<file path="src/rtl/tick_scheduler_pkg.sv">
// Shared definitions for the tick scheduler: defaults, command and FSM encodings.
package tick_scheduler_pkg;

  localparam int NCH_DEF = 4;
  localparam int W_DEF   = 27;

  typedef enum logic [1:0] {
    CMD_SET_PERIOD = 2'b00,
    CMD_START      = 2'b01,
    CMD_STOP       = 2'b10,
    CMD_SYNC_ALL   = 2'b11
  } cfg_cmd_e;

  typedef enum logic {
    ST_IDLE = 1'b0,
    ST_EXEC = 1'b1
  } cfg_state_e;

  // Channel-select width; a single channel still gets a 1-bit select.
  function automatic int ch_width(input int n);
    return (n > 1) ? $clog2(n) : 1;
  endfunction

endpackage

</file>
<file path="src/rtl/tick_channel.sv">
// One tick channel: period/counter/run/clk_out state, reload and tick decode.
module tick_channel #(
  parameter int W = 27
) (
  input  logic         CLK,
  input  logic         rst_n,
  input  logic         set_period,
  input  logic         start,
  input  logic         sync,
  input  logic         stop,
  input  logic [W-1:0] period_in,
  output logic         tick,
  output logic         clk_out,
  output logic         running
);

  logic [W-1:0] period;
  logic [W-1:0] cnt;
  logic         run;
  logic         clk_q;
  logic         restart;

  // SYNC_ALL only restarts channels that are already running.
  assign restart = start | (sync & run);

  // Period register; a write coincident with a reload leaves the reload on the old value.
  always_ff @(posedge CLK or negedge rst_n) begin
    if (!rst_n)          period <= '0;
    else if (set_period) period <= period_in;
  end

  // Counter/run/clk_out: commands override the free-running reload path.
  always_ff @(posedge CLK or negedge rst_n) begin
    if (!rst_n) begin
      cnt   <= '0;
      run   <= 1'b0;
      clk_q <= 1'b0;
    end else if (restart) begin
      if (period != '0) begin
        cnt   <= period - W'(1);
        clk_q <= 1'b0;
        run   <= 1'b1;
      end else begin
        run   <= 1'b0;
      end
    end else if (stop) begin
      run <= 1'b0;
    end else if (run) begin
      if (cnt == '0) begin
        // A zero period stops the channel instead of wrapping the counter.
        if (period == '0) begin
          run <= 1'b0;
        end else begin
          cnt   <= period - W'(1);
          clk_q <= ~clk_q;
        end
      end else begin
        cnt <= cnt - W'(1);
      end
    end
  end

  assign tick    = run & (cnt == '0);
  assign clk_out = clk_q;
  assign running = run;

endmodule

</file>
<file path="src/rtl/tick_scheduler.sv">
// Multi-channel tick scheduler: two-state config FSM feeding NCH tick channels.
module tick_scheduler
  import tick_scheduler_pkg::*;
#(
  parameter int NCH = NCH_DEF,
  parameter int W   = W_DEF,
  localparam int CW = ch_width(NCH)
) (
  input  logic           CLK,
  input  logic           rst_n,
  input  logic           cfg_valid,
  output logic           cfg_ready,
  input  logic [1:0]     cfg_cmd,
  input  logic [CW-1:0]  cfg_ch,
  input  logic [W-1:0]   cfg_period,
  output logic [NCH-1:0] tick,
  output logic [NCH-1:0] clk_out,
  output logic [NCH-1:0] running
);

  cfg_state_e    state, state_nxt;
  cfg_cmd_e      cmd_q;
  logic [CW-1:0] ch_q;
  logic [W-1:0]  period_q;
  logic          accept;
  logic          exec;

  assign cfg_ready = (state == ST_IDLE);
  assign accept    = cfg_valid & cfg_ready;
  assign exec      = (state == ST_EXEC);

  // FSM state register; reset drops any captured-but-unexecuted command.
  always_ff @(posedge CLK or negedge rst_n) begin
    if (!rst_n) state <= ST_IDLE;
    else        state <= state_nxt;
  end

  // Next state: accept in IDLE, execute for exactly one cycle.
  always_comb begin
    state_nxt = state;
    case (state)
      ST_IDLE: if (cfg_valid) state_nxt = ST_EXEC;
      ST_EXEC: state_nxt = ST_IDLE;
      default: state_nxt = ST_IDLE;
    endcase
  end

  // Capture the request on handshake so inputs need not be held.
  always_ff @(posedge CLK or negedge rst_n) begin
    if (!rst_n) begin
      cmd_q    <= CMD_SET_PERIOD;
      ch_q     <= '0;
      period_q <= '0;
    end else if (accept) begin
      cmd_q    <= cfg_cmd_e'(cfg_cmd);
      ch_q     <= cfg_ch;
      period_q <= cfg_period;
    end
  end

  for (genvar g = 0; g < NCH; g++) begin : g_ch
    logic hit;
    assign hit = (ch_q == CW'(g));

    tick_channel #(.W(W)) u_ch (
      .CLK        (CLK),
      .rst_n      (rst_n),
      .set_period (exec && cmd_q == CMD_SET_PERIOD && hit),
      .start      (exec && cmd_q == CMD_START && hit),
      .sync       (exec && cmd_q == CMD_SYNC_ALL),
      .stop       (exec && cmd_q == CMD_STOP && hit),
      .period_in  (period_q),
      .tick       (tick[g]),
      .clk_out    (clk_out[g]),
      .running    (running[g])
    );
  end

endmodule

</file>
<file path="config.mk">
export PLATFORM = asap7
export DESIGN_NAME = tick_scheduler
export DESIGN_NICKNAME = d
export VERILOG_FILES = /design/src/rtl/tick_scheduler_pkg.sv /design/src/rtl/tick_channel.sv /design/src/rtl/tick_scheduler.sv
export SDC_FILE = /design/constraint.sdc
export NUM_CORES = 1
export LEC_CHECK = 0
export BUFFER_PORTS_ARGS = -buffer_cell BUFx3_ASAP7_75t_R
export CAP_MARGIN = 20
export CELL_PAD_IN_SITES_DETAIL_PLACEMENT = 1
export CELL_PAD_IN_SITES_GLOBAL_PLACEMENT = 2
export CORE_MARGIN = 1
export CORE_UTILIZATION = 49
export CORNER = WC
export CTS_BUF_LIST = BUFx4_ASAP7_75t_R
export DETAILED_ROUTE_END_ITERATION = 10
export PLACE_DENSITY_LB_ADDON = 0.1
export REMOVE_ABC_BUFFERS = 1
export SLEW_MARGIN = 30
export SYNTH_ARGS = -nofsm -noshare
export SYNTH_HDL_FRONTEND = slang
export SYNTH_SLANG_ARGS = --single-unit
</file>
<file path="constraint.sdc">
# times in ps, capacitances in fF
create_clock -name CLK -period 830 [get_ports CLK]
set_clock_uncertainty 5 [all_clocks]
set_input_delay 166 -clock CLK [delete_from_list [all_inputs] [get_ports CLK]]
set_output_delay 166 -clock CLK [all_outputs]
set_load 1 [all_outputs]
</file>
==> qor.yml, run 1 <==
crit_path_frequent_cell: "AND4x1"
hold_class: "in -> async"
yosysWarnings: 1
totalWireLength_mm: 5.73
regArea_um2: 97.0
rsz0062_at_grt: "false"
p_leak_nw: 2610
cts_tree: "built"
slew_headroom: 0.348
fin_nets: 1942
fin_ws_ps: 49.6
hold_buffers: 0
fin_crit_sh: 0.940
n_antenna_cell: 0
synthCells: 1638
cts_setup_buffers: 0
powerDensity_nw_per_um2: 5200
initial_core_util: 0.496
place.gp.congestion: 0.564
ant_nets: 0
grt_pass1_vias: 15817
clock_latency_ps: 150
drt_iter0_drc: 405
critPathKind: "reg -> out"
wire_per_inst_um: 2.72
synth_ff_type: "DFFASRHQNx1"
cts_buffers: 49
cp_max_fo: 9
dieArea_um2: 578
cts.sinks: 256
io_pins: 47
crit_buf_inv: 1
finalSetupViolations: 0
worst_path_max_delay_cell: "DFFASRHQNx1"
crit_path_max_incr_delay_ps: 118
maxCapViolCount: 0
routed_via_density: 8.24
dr_wl_m3_mm: 2.89
fin_tns_setup_ps: 0
num_rows: 81
cts_buffer_depth: 3
die_x_um: 24.0
grt_usage: 0.117
period_minus_slack_ps: 780
htreeDepth: 2
status: "finished clean"
ys_types: 43
overflow: 0
dp_slack_ps: 173
synth-seq-cells: 256
hold_viol: 0
m4WireLength_um: 480
netlist_area_um2: 238
crit_path_end_kind: "primary output"
r2r_slack_ps: 156
io_buffers: 46
drc: 0
drv_slew: 0
critPathTopFamily: "simple AND/OR/NAND/NOR gates"
fill_cells: 3238
clk_pin_slew_worst_paths_ps: 29
core_area_um2: 481
startpoint_type: "flop"
place_hpwl_mm: 4.01
cp.arrival_ps: 609
drive_gt1_frac: 0.261
total_power_mw: 1.36
dr.pass1.iters: 4
die_h_um: 24.0
path_cells: "AND4x1 -> AND4x1 -> AND3x1 -> AND2x2 -> BUFx3"
ir_drop_mv: 2.73
synthArstFlopShare: 1.00
drt-m2-wl_mm: 2.24
required_ps: 659
cts_root_buf: "BUFx4"
grt_max_degree: 74
yosysSeqAreaShare: 0.407
fmax_mhz: 1280
layout_common_cells: "DFFASRHQNx1, TIEHIx1, AND3x1"
cts_resized: 0
vias: 17335
grt_pass1_wl_mm: 8.73
area_growth_pct: 9.93
syn_avg_cell_area_um2: 0.145
multi_input_area_um2: 127
worst-slew-pin-transition_ps: 209
## power by group
part / total, mW / switching, mW / internal (mW)
registers: 0.663 / 0.193 / 0.470
clock network: 0.232 / 0.113 / 0.119
logic: 0.468 / 0.206 / 0.260
## routing by layer
| layer | track usage | part of all wire |
|---|---|---|
| M7 | 0 | 0 |
| M4 | 0.0214 | 0.084 |
| M3 | 0.240 | 0.50 |
| M5 | 0.0229 | 0.021 |
| M2 | 0.288 | 0.39 |
| M6 | 0 | 0 |
## cells by family (layout without fill, tap and decap cells)
kind of cell,after synthesis,count (layout),share of synthesized area
and+or+nand+nor,579,579,0.234
AOI/OAI and AO/OA,494,494,0.240
DFF,256,256,0.407
buffers and inverters,222,272,0.0603
xor gates and xnor gates,86,86,0.0579
other,1,256,0.000184
## worst register-to-register path, stage by stage (launching register included)
cell	delay, ps
DFFASRHQNx1	149
INVx1	68
AND2x2	102
AO21x1	79
AO22x1	82
AND2x4	65
INVx3	49
OA211x2	62
## area by class of cell
cell class,count,share of cell area
multi-input cells,1159,0.484
flip-flops and latches,256,0.371
tie cells,256,0.0428
repair buffers,100,0.0391
clock buffers,69,0.0269
well taps,162,0.0180
inverters,86,0.0147
clock inverters,17,0.00379
## per-stage QoR
stage / std cells / utilization / hold slack [ps] / area [um^2]
after CTS: 2095 / 0.540 / 12.2 / 260
after global placement: 1995 / 0.520 / 77.3 / 250
after floorplan: 1757 / - / 72.0 / 239
after detailed placement: 2009 / 0.523 / 78.3 / 252
after global routing: 2105 / 0.545 / 4.76 / 262
final: 2105 / 0.545 / 19.0 / 262
## synthesized netlist by cell type (all sizes together), types with 5 or more instances
cell,number,share of area
NAND2,55,0.020
AND5,42,0.026
NAND3,10,0.0067
OAI22,45,0.028
DFFASRHQN,256,0.41
OR4,11,0.0047
OA22,8,0.0049
AND4,95,0.041
AOI21,140,0.069
AO21,109,0.040
BUF,136,0.044
AOI22,21,0.013
AND3,151,0.055
AO221,5,0.0031
AO32,39,0.019
INV,86,0.016
OR3,26,0.0096
OA21,48,0.021
OR2,7,0.0026
AO22,32,0.018
XOR2,14,0.0094
NOR2,42,0.015
AND2,136,0.050
XNOR2,72,0.048
OAI21,26,0.013
OA211,14,0.0069
## flip-flops by register name, summed over array words and instances, names as in the netlist
| name | flops |
|---|---|
| ch_q | 2 |
| cmd_q | 2 |
| exec | 1 |
| g_ch.u_ch.clk_out | 4 |
| g_ch.u_ch.cnt | 108 |
| g_ch.u_ch.period | 108 |
| g_ch.u_ch.running | 4 |
| period_q | 27 |
## worst paths after layout
check	from	endpoint	cells past startpoint
worst max-delay path	g_ch[2].u_ch.cnt[11]	tick[2]	5
worst min-delay path	rst_n	g_ch[1].u_ch.cnt[2]	1
worst min register to register	g_ch[2].u_ch.cnt[7]	g_ch[2].u_ch.cnt[7]	1
min in group CLK	cfg_period[19]	period_q[19]	2
max in group asynchronous	rst_n	g_ch[3].u_ch.cnt[20]	4
worst max register to register	ch_q[1]	g_ch[2].u_ch.cnt[0]	7
Note: power is estimated with default switching activity, not from simulation.
==> inputs of run 2 (changes only) <==
Settings changed: ABC_AREA set to 1, CAP_MARGIN 20 to 15, CORE_UTILIZATION 49 to 47.
==> run 2 against run 1 <==
- first-iteration DRC count decreased by 13%
- via count increased by 7.4%
- highest routed layer unchanged
- utilization decreased by 3.0 points
- power increased by 31%
- critical path type unchanged
- synthesized cell count increased by 29%
- count of clock-buffer cells in the layout decreased by 4
- sequential share of layout area decreased by 4.5 points
- register-to-register slack improved by 27 ps
- flip-flop and latch count unchanged
- cell area increased by 14%
- sequential power decreased by 14%
- worst hold slack improved by 15 ps
- largest cell class unchanged
==> qor.yml, run 2 <==
m2_usage: 0.258
dieArea_um2: 684
n_antenna_cell: 0
status: "finished clean"
grt_usage: 0.109
dr.pass1.iters: 4
use_m3: 0.232
initial_core_util: 0.474
cts_root_buf: "BUFx4"
place.gp.congestion: 0.574
required_ps: 659
drt_iter0_drc: 352
slew_headroom: 0.343
num_rows: 89
finalSetupViolations: 0
area_growth_pct: 8.64
multi_input_area_um2: 160
ys_types: 31
reg2reg_to: "g_ch[2].u_ch.cnt[7]"
ant_nets: 0
yosysWarnings: 1
yosysTopAreaCell: "DFFASRHQNx1"
critPathKind: "reg -> out"
vias: 18625
synth.top_cells.by_count: "NAND2x1, NOR2x1, DFFASRHQNx1, AO21x1, INVx1"
die_x_um: 26.2
overflow: 0
fin_nets: 2431
fmax_mhz: 1310
fill_cells: 4092
layout_common_cells: "NAND2x1, NOR2x1, DFFASRHQNx1, TIEHIx1, AO21x1"
worst-slew-pin-transition_ps: 210
htreeDepth: 2
synthArstFlopShare: 1.00
startpoint_type: "flop"
cp-endpoint: "tick[2]"
cts_setup_buffers: 0
regArea_um2: 97.0
busiest_layer: "M2"
p_leak_nw: 2780
yosysSeqAreaShare: 0.354
cts_tree: "built"
wire_per_inst_um: 2.34
cts_buffer_depth: 3
cts_buffers: 48
hold_viol: 0
final_util: 0.515
io_pins: 47
routed_via_density: 7.15
synthCells: 2111
fin_crit_sh: 0.917
die_h_um: 26.2
reg2regPathDepth: 10
gr-usage-m4: 0.0212
powerDensity_nw_per_um2: 6010
hold_class: "in -> async"
synth-seq-cells: 256
netlist_area_um2: 274
netlist_top_cells_area: "DFFASRHQNx1, NAND2x1, NOR2x1"
maxCapViolCount: 0
placed_area_um2: 289
crit_path_end_kind: "primary output"
drv_slew: 0
synth_ff_type: "DFFASRHQNx1"
ir_drop_mv: 1.28
synth.most_common_cell: "NAND2x1"
io_buffers: 46
cp_max_fo: 10
design_area_um2: 298
clk_pin_slew_worst_paths_ps: 28
reg_top3: "g_ch.u_ch.cnt (108), g_ch.u_ch.period (108), period_q (27)"
grt_pass1_wl_mm: 9.47
grt_pass1_vias: 17741
totalWireLength_mm: 6.09
drc: 0
drive_gt1_frac: 0.157
core_area_um2: 579
grt_max_degree: 74
synthDominantCellAreaShare: 0.354
syn_avg_cell_area_um2: 0.130
cp.arrival_ps: 590
period_minus_slack_ps: 761
place_hpwl_mm: 4.53
worst_r2r_startpoint: "g_ch[2].u_ch.cnt[4]"
cts.sinks: 256
rsz0062_at_grt: "false"
clock_latency_ps: 148
final_common_cell: "NAND2x1"
crit_start: "g_ch[2].u_ch.cnt[1]"
r2r_slack_ps: 183
run 2: cell count changes after synthesis, sizes merged, moves of 79 or more:
cell   previous run  this run
AND2            136        37
AND3            151        72
INV              86       187
AO21            109       236
NOR2             42       341
AND4             95         8
OAI21            26       145
NAND2            55       356
run 2: worst min path at each step:
stage	start	to	depth (start not counted)
floorplan	g_ch[1].u_ch.cnt[26]	g_ch[1].u_ch.cnt[26]	1
global placement	g_ch[1].u_ch.cnt[26]	g_ch[1].u_ch.cnt[26]	1
detailed placement	g_ch[1].u_ch.cnt[26]	g_ch[1].u_ch.cnt[26]	1
CTS	rst_n	g_ch[1].u_ch.cnt[23]	1
global route	rst_n	g_ch[1].u_ch.cnt[23]	2
finish	rst_n	g_ch[1].u_ch.cnt[23]	2
run 2: timing repair:
| action | CTS | global route |
|---|---|---|
| hold buffers | 0 | 1 |
| resized for setup | 0 | 0 |
| endpoints found under the hold margin | 0 | 3 |
run 2: critical path: stages (launching register included):
cell         delay (ps)
DFFASRHQNx1         115
NAND2x2              33
NOR2x2               38
AND3x1              112
NAND2x1              34
NOR2x1               36
AND3x1               44
BUFx3                26
run 2: kinds of logic after synthesis:
logic type,Yosys count,synth area share
compound gates,532,0.201
xor+xnor,102,0.0597
buf+inv,291,0.0612
flops,256,0.354
other cells,1,0.000160
simple gates,929,0.324
run 2: per-stage QoR:
stage          setup TNS, ps  power (mW)  hold WS [ps]  setup slack (ps)  cells
2_1_floorplan          -8428        1.44          74.0              -231   2262
3_3_place_gp               0        1.56          78.3               178   2516
3_5_place_dp               0        1.58          78.1               193   2518
4_1_cts                    0        1.80          12.4              57.2   2597
5_1_grt                    0        1.88          15.3              33.2   2604
6_report                   0        1.79          34.0              68.7   2604
run 2: final cells by class:
type                       instances  share of cell area
sequential                       256               0.326
multi-input combinational       1563               0.538
timing repair buffer              85              0.0282
clock buffer                      65              0.0223
tie                              256              0.0376
inverter                         187              0.0277
clock inverter                    14             0.00274
tap                              178              0.0174
run 2: report_power, final:
group | leakage, nW | switching (mW) | internal, mW
combinational | 2100 | 0.555 | 0.443
clock | 117 | 0.110 | 0.112
sequential | 560 | 0.161 | 0.406
total | 2780 | 0.826 | 0.961
run 2: routing by layer:
metal  wire (um)  vias to the layer above
M1             -                     7121
M2          2430                    10818
M3          3130                      599
M4           424                       87
M5           103                        0
M6             0                        0
M7             0                        -
==> inputs of run 3 (changes only) <==
Settings changed: RECOVER_POWER set to 100.
==> run 3 against run 2 <==
- the flow now finishes with violations (slew limit)
- sequential power about the same
- flip-flop and latch count unchanged
- utilization decreased by 0.36 points
- final cell count unchanged
- worst setup slack got worse by 4.1 ps
- clock power about the same
- combinational power about the same
- power decreased by 0.62%
- worst hold slack improved by 24 ps
- via count decreased by 0.14%
- sequential share of layout area increased by 0.23 points
- cell area decreased by 0.69%
- critical endpoint unchanged
- largest cell class unchanged
- largest power group unchanged
==> qor.yml, run 3 (synthesis results as in run 2) <==
cts_root_buf: "BUFx4"
design_area_um2: 296
area_growth_pct: 7.89
cts.sinks: 256
reg_top3: "g_ch.u_ch.cnt (108), g_ch.u_ch.period (108), period_q (27)"
ir_drop_mv: 1.28
fin_nets: 2431
ant_nets: 0
htreeDepth: 2
initial_core_util: 0.474
fmax_mhz: 1310
grt_pass1_vias: 17741
cp_max_fo: 10
powerDensity_nw_per_um2: 6010
worst-slew-pin-transition_ps: 515
total_power_mw: 1.78
layout_common_cells: "NAND2x1, NOR2x1, DFFASRHQNx1, TIEHIx1, AO21x1"
period_minus_slack_ps: 765
num_rows: 89
required_ps: 659
dr.pass1.iters: 4
p_leak_nw: 2720
routed_via_density: 7.14
dp_cells: 2518
slew_headroom: -0.610
drive_gt1_frac: 0.153
status: "finished with violations"
dieArea_um2: 684
drc: 0
finalSetupViolations: 0
grt_max_degree: 74
drv_slew: 145
wire_per_inst_um: 2.34
dp_slack_ps: 193
grt_pass1_wl_mm: 9.47
placed_area_um2: 289
hold_viol: 0
overflow: 0
maxCapViolCount: 0
io_pins: 47
n_antenna_cell: 0
clock_latency_ps: 148
final_common_cell: "NAND2x1"
vias: 18599
violations: "slew limit"
die_x_um: 26.2
cp.arrival_ps: 594
io_buffers: 46
cts_setup_buffers: 0
fin_cells: 2604
hold_class: "in -> reg"
place.gp.congestion: 0.574
cts_buffer_depth: 3
cts_buffers: 48
rsz0062_at_grt: "false"
fin_ws_ps: 64.6
clk_pin_slew_worst_paths_ps: 27
place_hpwl_mm: 4.53
core_area_um2: 579
cts_tree: "built"
critPathKind: "reg -> out"
fin_crit_sh: 0.922
startpoint_type: "flop"
die_h_um: 26.2
totalWireLength_mm: 6.09
grt_usage: 0.109
drt_iter0_drc: 362
crit_path_end_kind: "primary output"
fill_cells: 4096
[run 3: cell types whose count changed in the layout (fill, tap and decap cells not counted)]
cell	change
BUFx6f	-3
BUFx2	+31
BUFx3	-21
NAND2x2	-4
NAND2x1	+4
BUFx12f	-2
NOR2x2	-5
BUFx5	-1
BUFx10	-2
NOR2x1	+5
BUFx12	-2
[run 3: report_power, final]
part	internal, mW	switching (mW)	total [mW]
Clock	0.112	0.110	0.222
Combinational	0.436	0.551	0.989
Sequential	0.407	0.160	0.568
Total	0.955	0.822	1.78
[run 3: per-layer routing]
layer / track usage / up-vias / wire length, um
M1: - / 7121 / -
M2: 0.258 / 10793 / 2420
M3: 0.232 / 602 / 3150
M4: 0.0212 / 83 / 427
M5: 0.0175 / 0 / 101
M6: 0 / 0 / 0
M7: 0 / - / 0
[run 3: timing repair]
| item | CTS | global route |
|---|---|---|
| gates resized for setup | 0 | 0 |
| hold buffers | 0 | 1 |
| hold endpoints to repair | 0 | 3 |
[run 3: final timing paths]
| path | from | endpoint | slack (ps) | cells past startpoint |
|---|---|---|---|---|
| min reg2reg | g_ch[1].u_ch.cnt[26] | g_ch[1].u_ch.cnt[26] | 78 | 1 |
| max | g_ch[2].u_ch.cnt[0] | tick[2] | 65 | 7 |
| max in group asynchronous | rst_n | g_ch[2].u_ch.period[5] | 239 | 3 |
| min | cfg_period[13] | period_q[13] | 58 | 3 |
| max reg2reg | g_ch[1].u_ch.cnt[6] | g_ch[1].u_ch.cnt[0] | 71 | 10 |
| min in group asynchronous | rst_n | g_ch[1].u_ch.cnt[23] | 139 | 2 |
[run 3: cell type report]
class | count | area [um^2] | share of cell area
clock buffers | 65 | 6.63 | 0.0224
clock inverters | 14 | 0.816 | 0.00276
inverters | 187 | 8.24 | 0.0279
multi-input cells | 1563 | 160 | 0.540
flip-flops and latches | 256 | 97.0 | 0.328
well taps | 178 | 5.19 | 0.0175
tie cells | 256 | 11.2 | 0.0379
repair buffers | 85 | 6.88 | 0.0233
[run 3: stage by stage]
step	hold WS, ps	setup TNS, ps	utilization
after floorplan	74.0	-8428	-
after global placement	78.3	0	0.499
after detailed placement	78.1	0	0.499
after CTS	12.4	0	0.512
after global routing	41.3	0	0.511
final	58.0	0	0.511
[run 3: critical path: stages, from the launching register on]
cell and delay, ps:
DFFASRHQNx1 110, NAND2x1 41, NOR2x2 39, AND3x1 110, NAND2x1 33, NOR2x1 37, AND3x1 44, BUFx2 29
